===== config.mk =====
export PLATFORM = ihp-sg13g2
export DESIGN_NAME = hamming_ecc_gen
export DESIGN_NICKNAME = d
export VERILOG_FILES = /design/src/rtl/nand_ecc_pkg.sv /design/src/rtl/hamming_col_fold.sv /design/src/rtl/hamming_ecc_gen.sv
export SDC_FILE = /design/constraint.sdc
export NUM_CORES = 1
export LEC_CHECK = 0
export BUFFER_PORTS_ARGS = -buffer_cell sg13g2_buf_2
export CAP_MARGIN = 20
export CORE_MARGIN = 24
export CORE_UTILIZATION = 50
export DETAILED_ROUTE_END_ITERATION = 8
export PLACE_DENSITY = 0.69
export SYNTH_ARGS = -nofsm -noshare
export SYNTH_HDL_FRONTEND = slang
export SYNTH_HIERARCHICAL = 1
export SYNTH_SLANG_ARGS = --single-unit

===== constraint.sdc =====
create_clock -name clk -period 1.3 [get_ports clk]
set_input_delay 0.26 -clock clk [delete_from_list [all_inputs] [get_ports clk]]
set_output_delay 0.26 -clock clk [all_outputs]
set_load 0.1 [all_outputs]

===== src/rtl/nand_ecc_pkg.sv =====
//==============================================================================
// Module  : nand_ecc_pkg
// Purpose : Shared constants and state encoding for the NAND sector Hamming
//           ECC generator and its read-side checker.
// Revision: 1.0 - initial release
//==============================================================================
`default_nettype none

package nand_ecc_pkg;

  // 512-byte sector, 24-bit ECC (18 line-parity bits + 6 column-parity bits)
  localparam int SECTOR_ADDR_W = 9;
  localparam int ECC_W         = 2 * SECTOR_ADDR_W + 6;

  // Bit positions of the two parity groups inside the ECC word
  localparam int LP_BASE = 0;
  localparam int CP_BASE = 2 * SECTOR_ADDR_W;

  // Expected population count of (stored ECC ^ recomputed ECC)
  localparam int SYND_CLEAN_ONES = 0;
  localparam int SYND_CORR_ONES  = 12;

  typedef enum logic [1:0] {
    ST_IDLE  = 2'd0,
    ST_ACCUM = 2'd1,
    ST_DONE  = 2'd2
  } ecc_state_t;

endpackage : nand_ecc_pkg

`default_nettype wire


===== src/rtl/hamming_col_fold.sv =====
//==============================================================================
// Module  : hamming_col_fold
// Purpose : Folds the 8-bit running XOR of all sector bytes into the 6
//           column-parity bits. For pair j, the odd bit is the XOR of the
//           bit lanes whose index has bit j set; the even bit covers the rest.
// Ports   : col [7:0] - running XOR of every accepted byte
//           cp  [5:0] - column parity, cp[2j+1]/cp[2j] for j = 0..2
// Revision: 1.0 - initial release
//==============================================================================
`default_nettype none

module hamming_col_fold (
  input  logic [7:0] col,
  output logic [5:0] cp
);

  always_comb begin
    cp = '0;
    for (int i = 0; i < 8; i++) begin
      for (int j = 0; j < 3; j++) begin
        if (((i >> j) & 1) != 0) begin
          cp[2*j+1] = cp[2*j+1] ^ col[i];
        end else begin
          cp[2*j] = cp[2*j] ^ col[i];
        end
      end
    end
  end

endmodule : hamming_col_fold

`default_nettype wire


===== src/rtl/hamming_ecc_gen.sv =====
//==============================================================================
// Module  : hamming_ecc_gen
// Purpose : Streams a 2**ADDR_W byte sector and produces its Hamming ECC.
//           Line parity is accumulated per byte from the byte parity and the
//           byte address; column parity is derived from a running XOR of all
//           bytes, folded when the last byte arrives.
// Ports   : clk, rst        - clock, synchronous active-high reset
//           start           - clear accumulators, (re)start a sector
//           din, din_valid  - byte stream, accepted only while accumulating
//           busy            - accumulating a sector
//           byte_cnt        - address of the next byte to be accepted
//           ecc, ecc_valid  - result and its one-cycle update strobe
// Revision: 1.0 - initial release
//==============================================================================
`default_nettype none

module hamming_ecc_gen
  import nand_ecc_pkg::*;
#(
  parameter int ADDR_W = SECTOR_ADDR_W
) (
  input  logic                  clk,
  input  logic                  rst,
  input  logic                  start,
  input  logic [7:0]            din,
  input  logic                  din_valid,
  output logic                  busy,
  output logic [ADDR_W-1:0]     byte_cnt,
  output logic [2*ADDR_W+5:0]   ecc,
  output logic                  ecc_valid
);

  localparam int LP_W = 2 * ADDR_W;

  ecc_state_t        state;
  logic [LP_W-1:0]   lp_acc;
  logic [LP_W-1:0]   lp_next;
  logic [7:0]        col_acc;
  logic [7:0]        col_next;
  logic [5:0]        cp_next;
  logic              rp;
  logic              accept;
  logic              last;

  // start wins over a coincident byte, so the byte is dropped
  assign accept = din_valid && (state == ST_ACCUM) && !start;
  assign last   = accept && (byte_cnt == {ADDR_W{1'b1}});
  assign rp     = ^din;

  // Next line-parity value if the current byte is accepted: the byte parity
  // toggles the odd bit of pair k when address bit k is 1, else the even bit.
  always_comb begin
    lp_next = lp_acc;
    for (int k = 0; k < ADDR_W; k++) begin
      if (byte_cnt[k]) begin
        lp_next[2*k+1] = lp_acc[2*k+1] ^ rp;
      end else begin
        lp_next[2*k] = lp_acc[2*k] ^ rp;
      end
    end
  end

  assign col_next = col_acc ^ din;

  // Fold includes the current byte so the last byte lands in the same cycle
  hamming_col_fold u_col_fold (
    .col (col_next),
    .cp  (cp_next)
  );

  always_ff @(posedge clk) begin
    if (rst) begin
      state     <= ST_IDLE;
      busy      <= 1'b0;
      byte_cnt  <= '0;
      lp_acc    <= '0;
      col_acc   <= '0;
      ecc       <= '0;
      ecc_valid <= 1'b0;
    end else begin
      ecc_valid <= 1'b0;
      if (start) begin
        // ecc is deliberately left alone: it keeps the previous result
        state    <= ST_ACCUM;
        busy     <= 1'b1;
        byte_cnt <= '0;
        lp_acc   <= '0;
        col_acc  <= '0;
      end else if (accept) begin
        lp_acc   <= lp_next;
        col_acc  <= col_next;
        byte_cnt <= byte_cnt + ADDR_W'(1);
        if (last) begin
          state     <= ST_DONE;
          busy      <= 1'b0;
          ecc       <= {cp_next, lp_next};
          ecc_valid <= 1'b1;
        end
      end
    end
  end

endmodule : hamming_ecc_gen

`default_nettype wire


[Word-level counts from Yosys, hierarchy flattened]
Index checks and enable logic that the tools add are counted.
W data, S select, Z words.
Storage, ports and cells
  bits in registers: 63
  input port bits: 12
  output and inout port bits: 35
  word-level logic and storage cells: 86
Cells by class
  $add $sub $neg: 1
  eq/ne operators: 2
  muxes and demuxes: 25
  bitwise operators: 38
  reduce and logical (&&, ||, !) cells: 12
Operators by type and width (count)
  $xor A1 B1 Y1: 35
  $mux W1: 25
  $add A9 B1 Y9 const B: 1
  $eq A9 B9 Y1 const B: 1
  $reduce_xor A8 Y1: 1
  $xor A8 B8 Y8: 1
  $reduce_and A2 Y1: 2
  $reduce_bool A2 Y1: 2
  $logic_and A1 B1 Y1: 3
  $reduce_and A3 Y1: 1
  $reduce_or A3 Y1: 1
  $eq A2 B1 Y1 const B: 1
  $not A1 Y1: 2
  $reduce_or A2 Y1: 1
  $logic_not A1 Y1: 1

[Longest topological paths before layout]
Gate-level depths: netlist of the first run.
  depth after elaboration: 7
  mapped depth: 7
  gate-level depth less buffers: 5

[Hierarchy]
The synthesis of the first run kept the hierarchy.
By module, submodules not included
  hamming_ecc_gen: instances 1, cells an instance 333, area an instance 5664.6 um^2, seq. area each 3037.3 um^2
  hamming_col_fold: instances 1, cells an instance 14, area an instance 203.2 um^2, seq. area each 0.0 um^2

[Worst setup path after synthesis of the first run]
No wires, ideal clock.
  kind: reg2reg
  start point: register byte_cnt[0]
  end point: register ecc[11]
  setup time: 123 ps
  arrival time: 1395 ps
  data required time: 1177 ps
  path slack: -219 ps
  cell stages (with the launch flop): 8
  path buffers: 2
  clock period less this slack: 1519 ps
  path through: dfrbpq_1 -> nand2_1 -> nor4_2 -> nand3_1 -> buf_2 -> buf_4 -> or4_1 -> nand3_1
Between the ends
  word-level cells in the longest chain between the ends: 3
Ends and longest elaborated chain
  from (decl): RTL line hamming_ecc_gen.sv:28  | output logic [ADDR_W-1:0] byte_cnt,
  from (signal assigned): RTL line hamming_ecc_gen.sv:92  | byte_cnt <= byte_cnt + ADDR_W'(1);
  $eq A9 B9 Y1: RTL line hamming_ecc_gen.sv:47  | assign last = accept && (byte_cnt == {ADDR_W{1'b1}});
  $logic_and A1 B1 Y1: RTL line hamming_ecc_gen.sv:47
  $reduce_and A3 Y1 (no source line)
  to (signal assigned): RTL line hamming_ecc_gen.sv:96  | ecc <= {cp_next, lp_next};
  to (decl): RTL line hamming_ecc_gen.sv:29  | output logic [2*ADDR_W+5:0] ecc,
Every way passes these cells.
A chain may end at the register's enable or synchronous reset.

[Worst setup path after layout of the first run]
  start point: register byte_cnt[2]
  end point: output byte_cnt[2]
No word-level cell between the ends.

==> results of run 1 <==
==> area by class of cell <==
type,count,area (um^2)
clock inverter,2,10.9
clock buffer,30,486
fill,593,3980
inverter,8,43.5
sequential,62,3050
timing repair buffer,94,827
tie,62,450
multi-input combinational,252,2580
==> stage by stage <==
stage	power, mW	setup TNS [ns]	cell area (um^2)	hold slack, ns	utilization [%]
5_1_grt	4.78	0	7450	0.129	65.1
3_5_place_dp	3.00	-0.389	6950	0.280	60.8
2_1_floorplan	2.86	-0.0955	6340	0.282	-
4_1_cts	4.64	0	7440	0.124	65.1
3_3_place_gp	2.99	0	6950	0.275	60.8
6_report	4.61	0	7450	0.136	65.1
==> kinds of logic after synthesis <==
group / count (synthesis) / synth area share, %
XOR/XNOR: 46 / 11.4
buffers and inverters: 32 / 4.27
other: 1 / 0.124
AO/OA/AOI/OAI: 53 / 8.19
flip-flops: 62 / 51.8
AND/OR/NAND/NOR: 153 / 24.3
==> flip-flops by register name (all words and copies together), names as in the netlist <==
| signal | flops |
|---|---|
| lp_acc | 18 |
| ecc | 24 |
| state | 2 |
| ecc_valid | 1 |
| byte_cnt | 9 |
| col_acc | 8 |
==> per-layer routing <==
metal	vias up	share of wire [%]	wire, um	global-route usage, %
Metal1	1473	-	-	-
Metal2	1209	57	6180	17.5
Metal3	46	41	4400	9.20
Metal4	4	1.8	199	0
Metal5	-	0.083	9	0
==> cells in the final DEF, fill, tap and decap left out, drive strengths merged <==
| cell type | netlist | routed |
|---|---|---|
| o21ai | 22 | 22 |
| or3 | 18 | 18 |
| buf | 24 | 124 |
| or2 | 1 | 1 |
| or4 | 9 | 9 |
| nand2b | 9 | 9 |
| and2 | 1 | 1 |
| xor2 | 24 | 24 |
| inv | 8 | 10 |
| and3 | 3 | 3 |
| a21oi | 31 | 31 |
| tiehi | 1 | 62 |
| nand4 | 11 | 11 |
| nor3 | 1 | 1 |
| and4 | 1 | 1 |
| nor4 | 1 | 1 |
| nand3 | 26 | 26 |
| xnor2 | 22 | 22 |
| nor2 | 20 | 20 |
| nand2 | 52 | 52 |
| dfrbpq | 62 | 62 |
==> power groups by stage <==
| stage | clock [mW] | sequential (mW) | combinational (mW) |
|---|---|---|---|
| after floorplan | 0 | 2.63 | 0.227 |
| after global placement | 0 | 2.63 | 0.367 |
| after detailed placement | 0 | 2.63 | 0.377 |
| after CTS | 1.66 | 2.60 | 0.379 |
| after global routing | 1.76 | 2.60 | 0.425 |
| final | 1.63 | 2.60 | 0.385 |
==> critical path, delay by kind of cell (launching register included) <==
kind | cells | cell delay (ns)
buffers and inverters | 2 | 0.44
DFF | 1 | 0.18
==> synthesized netlist by cell type (3+ instances only) <==
master	count
dfrbpq_1	62
nand2_1	51
a21oi_1	31
nand3_1	26
xor2_1	24
o21ai_1	22
xnor2_1	22
nor2_1	20
or3_1	18
buf_1	17
nand4_1	11
nand2b_1	9
or4_1	9
inv_1	8
buf_2	5
and3_1	3
==> timing repair <==
action                                  in CTS  in global routing
endpoints found under the setup margin       0                  1
setup buffers                                0                  0
resized for setup                            0                  2
==> how the worst min path moves through the flow <==
stage                             from                     to  slack (ns)
2_1_floorplan  lp_acc[10]$_SDFFE_PP0P_   ecc[10]$_SDFFE_PP0P_        0.28
3_3_place_gp      ecc[12]$_SDFFE_PP0P_   ecc[12]$_SDFFE_PP0P_        0.27
3_5_place_dp      ecc[10]$_SDFFE_PP0P_   ecc[10]$_SDFFE_PP0P_        0.28
4_1_cts                          start  state[0]$_SDFFE_PP0P_        0.12
5_1_grt                          start  state[0]$_SDFFE_PP0P_        0.13
6_report                         start  state[0]$_SDFFE_PP0P_        0.14
==> flow_summary.yaml, run 1 <==
synthesis:
  synthFlopType: "dfrbpq_1"
  synth_seq_cells: 62
  syn_area_um2: 5870
  synth.avg_cell_area_um2: 16.9
  yosysWarnings: 4
  yosysTopAreaCell: "dfrbpq_1"
  synthTopCellsByArea: "dfrbpq_1 52%, nand2_1 6.3%, xor2_1 5.9%"
  yosysSeqAreaShare_pct: 51.8
  ys_types: 25
  netlist_instances: 347
  yosys.area.top_type_share_pct: 51.8
critical_path:
  rr_startpoint: "byte_cnt[4]$_SDFFE_PP0P_"
  crit_chain: "buf_1 > buf_2"
  crit_fanout: 7
  crit_required_ns: 1.04
  crit_path_end_kind: "output port"
  cp_data_arrival_time_ns: 0.95
  startpoint: "byte_cnt[2]$_SDFFE_PP0P_"
  rr_endpoint: "ecc[5]$_SDFFE_PP0P_"
  cp_slowest_stage_delay_ns: 0.27
  start_kind: "register"
  crit_end: "byte_cnt[2]"
  worst-setup-path-type: "reg2out"
  r2r_cells: 6
  reg2reg_slack_ns: 0.11
  crit_slowest_cell: "buf_2"
sta:
  finClkSkew_ns: 0.00456
  drv_fanout: 1
  rsz0062_at_grt: "no"
  drv_slew: 0
  fin_ws_ns: 0.0885
  fmax_ghz: 0.825
  slew_headroom_pct: 91.2
  hold_viol: 0
  fin_crit_ns: 1.21
  setup_viol: 0
  period_share_pct: 93.2
  tightest_slew_ns: 0.220
power_and_ir_drop:
  comb_power_share_pct: 8.3
  power_leakage_nw: 284
  power.density_nw_per_um2: 619
  seq_power_share_pct: 56.4
  max-vdd-ir-drop_mv: 7.04
  p_switching_uw: 830
  p_sw_share_pct: 18.0
  intPower_mw: 3.78
  pwr-share-clk_pct: 35.3
routing:
  wire_per_inst_um: 21.2
  drcViolationCount: 0
  vias: 2732
  viasPerCell: 5.36
  routed_wl_um: 10800
  dr.pass1.iters: 4
  detail-route-antenna-nets: 0
  drtIter0Drc: 154
clocking:
  cts_buffers: 17
  clk_latency_ns: 0.34
  cts_htree_levels: 4
  hold_buffers: 0
  path_clk_slew_ns: 0.03
  cts_buffer_depth: 2
  cts_tree: "built"
  cts_sinks: 62
  cts_root_buf: "buf_4"
floorplanning:
  die_h_um: 156
  io_pins: 47
  tap_cells: 0
  fp-row-count: 28
  die_area_um2: 24400
  start_util_pct: 51.3
  die_w_um: 156
  core_um2: 11400
grt:
  grt_overflow: 0
  grt_max_degree: 17
  antenna_found_initial: 0
  grt_pass1_vias: 2853
  grt_first_pass_wirelength_um: 17600
  grtUsageTotal_pct: 6.44
layout:
  final_cells: 510
  drive_above_1_share_pct: 17.3
  area_delta_synth_final_pct: 26.9
  final_nets: 509
  n_antenna_cell: 0
hold_path:
  hold_depth: 3
  min_path_type: "in2reg"
placement:
  place_ws_ns: -0.0653
  gp_congestion: 0.497
  io_buffers: 46
  dpl.hpwl_um: 8410
  dp_cells: 478
status:
  failed_checks: "fanout limit"
  outcome: "finished, violations left"
flow_run:
  cap_violations: 0
Note: power is estimated with default switching activity, not from simulation.
==> inputs of run 2 (changes only) <==
--- a/config.mk
+++ b/config.mk
@@ -11,6 +11,7 @@
 export CORE_UTILIZATION = 50
 export DETAILED_ROUTE_END_ITERATION = 8
 export PLACE_DENSITY = 0.69
+export RECOVER_POWER = 50
 export SYNTH_ARGS = -nofsm -noshare
 export SYNTH_HDL_FRONTEND = slang
 export SYNTH_HIERARCHICAL = 1
==> run 2 against run 1 <==
The flow still finishes with violations (fanout limit). Worst hold slack improved by 0.0098 ns. Critical endpoint is now lp_acc[1]$_SDFFE_PP0P_. First-iteration DRC count unchanged. Register-to-register slack got worse by 0.05 ns. Wire length decreased by 0.37%. Critical path type is now reg2reg. Sequential power about the same.
==> flow_summary.yaml, run 2 (synthesized netlist as in run 1, its figures left out) <==
critical_path:
  rr_startpoint: "state[0]$_SDFFE_PP0P_"
  cp_data_arrival_time_ns: 1.44
  start_kind: "register"
  reg2reg_slack_ns: 0.06
  r2r_cells: 7
  crit_required_ns: 1.50
  crit_path_end_kind: "register"
  rr_endpoint: "lp_acc[1]$_SDFFE_PP0P_"
  crit_fanout: 7
  worst-setup-path-type: "reg2reg"
grt:
  grt_pass1_vias: 2853
  grt_overflow: 0
  antenna_found_initial: 0
  grt_max_degree: 17
  grtUsageTotal_pct: 6.44
  grt_first_pass_wirelength_um: 17600
floorplanning:
  core_um2: 11400
  io_pins: 47
  tap_cells: 0
  die_h_um: 156
  fp-row-count: 28
  die_area_um2: 24400
  die_w_um: 156
  start_util_pct: 51.3
sta:
  fmax_ghz: 0.806
  tns_ns: 0
  drv_slew: 0
  tightest_slew_ns: 0.434
  setup_viol: 0
  fin_ws_ns: 0.0592
  drv_fanout: 1
  period_share_pct: 95.4
  finClkSkew_ns: 0.00392
  fin_crit_ns: 1.24
  hold_viol: 0
  rsz0062_at_grt: "no"
  slew_headroom_pct: 82.7
routing:
  drtIter0Drc: 154
  wl_metal3_um: 4390
  detail-route-antenna-nets: 0
  wire_per_inst_um: 21.1
  wl_metal2_um: 5930
  routed_wl_um: 10800
  route.metal4.wl_um: 400
  viasPerCell: 5.37
  drcViolationCount: 0
  vias: 2740
  dr.pass1.iters: 4
clocking:
  hold_buffers: 0
  path_clk_slew_ns: 0.03
  cts_sinks: 62
  cts_buffer_depth: 2
  clk_latency_ns: 0.33
  cts_htree_levels: 4
  cts_buffers: 17
  cts_root_buf: "buf_4"
  cts_tree: "built"
  cts_setup_buffers: 0
  cts-resized-gates: 0
power_and_ir_drop:
  comb_power_share_pct: 8.3
  power.density_nw_per_um2: 623
  pwr-share-clk_pct: 35.2
  max-vdd-ir-drop_mv: 8.70
  power_leakage_nw: 283
  intPower_mw: 3.78
  p_sw_share_pct: 17.9
  p_switching_uw: 824
  seq_power_share_pct: 56.5
  power_mw: 4.60
placement:
  place_ws_ns: -0.0653
  dpl.hpwl_um: 8410
  dp_cells: 478
  io_buffers: 46
  gp_congestion: 0.497
hold_path:
  min_path_type: "in2reg"
  hp-start: "start"
  hold_depth: 3
  whs_endpoint: "state[0]$_SDFFE_PP0P_"
layout:
  n_antenna_cell: 0
  reg_top3: "ecc x24, lp_acc x18, byte_cnt x9"
  final_cells: 510
  final_cell_mix: "79 x buf_1, 62 x tiehi, 54 x dfrbpq_1"
  utilization_pct: 64.6
  drive_above_1_share_pct: 10.6
  largest_reg_flops: 24
  area_delta_synth_final_pct: 25.8
  final_nets: 509
  max_flop_register: "ecc"
  mostFrequentLayoutCell: "buf_1"
status:
  outcome: "finished, violations left"
  failed_checks: "fanout limit"
flow_run:
  cap_violations: 0
[run 2: worst max path at each step]
stage,start,endpoint
2_1_floorplan,state[0]$_SDFFE_PP0P_,ecc[11]$_SDFFE_PP0P_
3_3_place_gp,din[2],lp_acc[5]$_SDFFE_PP0P_
3_5_place_dp,din[4],lp_acc[1]$_SDFFE_PP0P_
4_1_cts,byte_cnt[2]$_SDFFE_PP0P_,byte_cnt[2]
5_1_grt,state[0]$_SDFFE_PP0P_,col_acc[4]$_SDFFE_PP0P_
6_report,state[0]$_SDFFE_PP0P_,lp_acc[1]$_SDFFE_PP0P_
[run 2: worst max-delay path, stage by stage (launching register included)]
cell,delay (ns)
dfrbpq_2,0.19
nand2_1,0.09
nor3_1,0.13
buf_1,0.19
buf_4,0.16
nand2_1,0.10
or3_1,0.16
a21oi_1,0.09
[run 2: cell type report]
| cell class | count | area [um^2] |
|---|---|---|
| fillers | 613 | 4050 |
| inverters | 8 | 43.5 |
| flip-flops and latches | 62 | 3050 |
| clock inverters | 2 | 10.9 |
| clock buffers | 30 | 486 |
| tie cells | 62 | 450 |
| multi-input cells | 252 | 2570 |
| repair buffers | 94 | 769 |
[run 2: stage by stage]
stage | hold WS (ns) | instance area [um^2]
finish | 0.145 | 7380
global route | 0.129 | 7380
CTS | 0.124 | 7440
detailed placement | 0.280 | 6950
global placement | 0.275 | 6950
floorplan | 0.282 | 6340
[run 2: per-layer routing]
| layer | share of wire (%) | track usage, % | up-vias |
|---|---|---|---|
| Metal5 | 0.27 | 0 | - |
| Metal2 | 55 | 17.5 | 1204 |
| Metal1 | - | - | 1473 |
| Metal4 | 3.7 | 0 | 3 |
| Metal3 | 41 | 9.20 | 60 |
[run 2: power by group through the flow]
stage          registers, mW  logic (mW)  clock network, mW
2_1_floorplan           2.63       0.227                  0
3_3_place_gp            2.63       0.367                  0
3_5_place_dp            2.63       0.377                  0
4_1_cts                 2.60       0.379               1.66
5_1_grt                 2.60       0.420               1.76
6_report                2.60       0.381               1.62
==> inputs of run 3 (changes only) <==
--- a/config.mk
+++ b/config.mk
@@ -10,6 +10,7 @@
 export CORE_MARGIN = 24
 export CORE_UTILIZATION = 50
 export DETAILED_ROUTE_END_ITERATION = 8
+export HOLD_SLACK_MARGIN = 0.1
 export PLACE_DENSITY = 0.69
 export RECOVER_POWER = 50
 export SYNTH_ARGS = -nofsm -noshare
==> constraint.sdc (replaced) <==
create_clock -name clk -period 1.3 [get_ports clk]
set_input_delay 0.39 -clock clk [delete_from_list [all_inputs] [get_ports clk]]
set_output_delay 0.39 -clock clk [all_outputs]
set_load 0.1 [all_outputs]
==> run 3 against run 2 <==
The flow still finishes with violations (fanout limit). Via count down 1.4%. Power up 1.9%. Critical endpoint is now byte_cnt[4]. Final cell count up 4.1%. Largest power group unchanged. Core utilization up 2.9 points. Non-clock buffer count up 21.
==> flow_summary.yaml, run 3 (synthesized netlist as in run 1, its figures left out) <==
status:
  outcome: "finished, violations left"
  failed_checks: "fanout limit"
critical_path:
  rr_startpoint: "byte_cnt[4]$_SDFFE_PP0P_"
  crit_required_ns: 0.91
  start_kind: "register"
  crit_chain: "buf_1 > buf_4"
  startpoint: "byte_cnt[4]$_SDFFE_PP0P_"
  worst-setup-path-type: "reg2out"
  critPathBufInv: 2
  critical_path.top_delay_family: "buffers and inverters"
  crit_path_end_kind: "output port"
  crit_slowest_cell: "buf_4"
  cp_slowest_stage_delay_ns: 0.20
  rr_endpoint: "ecc[9]$_SDFFE_PP0P_"
  crit_fanout: 4
  r2r_cells: 7
  cp_data_arrival_time_ns: 0.85
  reg2reg_slack_ns: 0.10
sta:
  finClkSkew_ns: 0.00505
  fmax_ghz: 0.807
  setup_viol: 0
  hold_viol: 0
  drv_slew: 0
  fin_ws_ns: 0.0615
  slew_headroom_pct: 90.9
  drv_fanout: 1
  tightest_slew_ns: 0.229
  period_share_pct: 95.3
  rsz0062_at_grt: "no"
  fin_crit_ns: 1.24
layout:
  final_cells: 531
  n_antenna_cell: 0
  drive_above_1_share_pct: 17.1
  area_delta_synth_final_pct: 31.5
  final_nets: 530
  largest_reg_flops: 24
  utilization_pct: 67.5
  max_flop_register: "ecc"
  mostFrequentLayoutCell: "tiehi"
  reg_top3: "ecc x24, lp_acc x18, byte_cnt x9"
  seq_area_um2: 3050
  multi_input_area_um2: 2570
  fillers: 582
  final_cell_mix: "62 x tiehi, 60 x buf_1, 57 x dfrbpq_1"
placement:
  dpl.hpwl_um: 8440
  dp_cells: 489
  io_buffers: 46
  place_ws_ns: -0.121
  gp_congestion: 0.503
grt:
  grt_overflow: 0
  grt_pass1_vias: 2835
  grtUsageTotal_pct: 6.27
  grt_first_pass_wirelength_um: 17300
  antenna_found_initial: 0
  grt_max_degree: 17
hold_path:
  min_path_type: "in2reg"
  hp-start: "start"
  hold_depth: 3
  whs_endpoint: "state[0]$_SDFFE_PP0P_"
floorplanning:
  die_area_um2: 24400
  start_util_pct: 51.3
  die_w_um: 156
  tap_cells: 0
  die_h_um: 156
  core_um2: 11400
  io_pins: 47
  fp-row-count: 28
routing:
  drtIter0Drc: 117
  route.metal4.wl_um: 140
  detail-route-antenna-nets: 0
  vias: 2702
  wl_metal2_um: 6270
  highest_layer: "Metal4"
  viasPerCell: 5.09
  wire_per_inst_um: 20.2
  drcViolationCount: 0
  dr.pass1.iters: 4
  routed_wl_um: 10700
  wl_metal3_um: 4340
clocking:
  cts_tree: "built"
  cts_htree_levels: 4
  cts_sinks: 62
  clk_latency_ns: 0.33
  path_clk_slew_ns: 0.03
  cts_buffers: 17
  cts_root_buf: "buf_4"
  cts_buffer_depth: 2
flow_run:
  cap_violations: 0
power_and_ir_drop:
  max-vdd-ir-drop_mv: 6.89
  power.density_nw_per_um2: 608
  power_leakage_nw: 274
  power_mw: 4.69
==> run 3: changes by cell type in the layout (fill, tap and decap cells not counted) <==
cell	delta
buf_8	+6
dfrbpq_1	+3
buf_2	+29
dfrbpq_2	-3
buf_1	-19
buf_4	+5
==> run 3: through the flow <==
stage                     hold WS (ns)  cell area [um^2]  TNS [ns]
after floorplan                  0.282              6330    -0.300
after global placement           0.275              7110     -3.37
after detailed placement         0.280              7110     -3.77
after CTS                        0.245              7630         0
after global routing             0.244              7710         0
final                            0.254              7710         0
==> run 3: worst max path at each step <==
stage / to / depth (start not counted)
finish: byte_cnt[4] / 2
floorplan: ecc[11]$_SDFFE_PP0P_ / 7
CTS: byte_cnt[3] / 2
global route: byte_cnt[3] / 2
detailed placement: ecc[1]$_SDFFE_PP0P_ / 8
global placement: ecc[1]$_SDFFE_PP0P_ / 8
==> run 3: worst min-delay path, cell delays in order <==
cell,delay (ns)
buf_2,0.08
a21oi_1,0.05
nor2_1,0.03
==> run 3: layout make-up <==
type | instances | area share, %
inverters | 8 | 0.564
clock inverters | 2 | 0.141
multi-input cells | 252 | 33.3
tie cells | 62 | 5.83
clock buffers | 30 | 6.30
repair buffers | 115 | 14.4
flip-flops and latches | 62 | 39.5
==> run 3: timing repair <==
action                                  CTS  global route
gates resized for setup                   4             5
setup buffers                             0            10
hold buffers                              0             0
endpoints found under the setup margin    3             8
pin swaps                                 0             2
==> run 3: where the power goes <==
| group | internal, mW | switching, mW |
|---|---|---|
| registers | 2.59 | 0.00495 |
| clock network | 1.04 | 0.565 |
| logic | 0.228 | 0.255 |
| total | 3.86 | 0.825 |
==> run 3: routing by layer <==
metal | GRT usage [%] | vias up
Metal4 | 0 | 0
Metal1 | - | 1518
Metal5 | 0 | -
Metal2 | 16.8 | 1143
Metal3 | 9.13 | 41
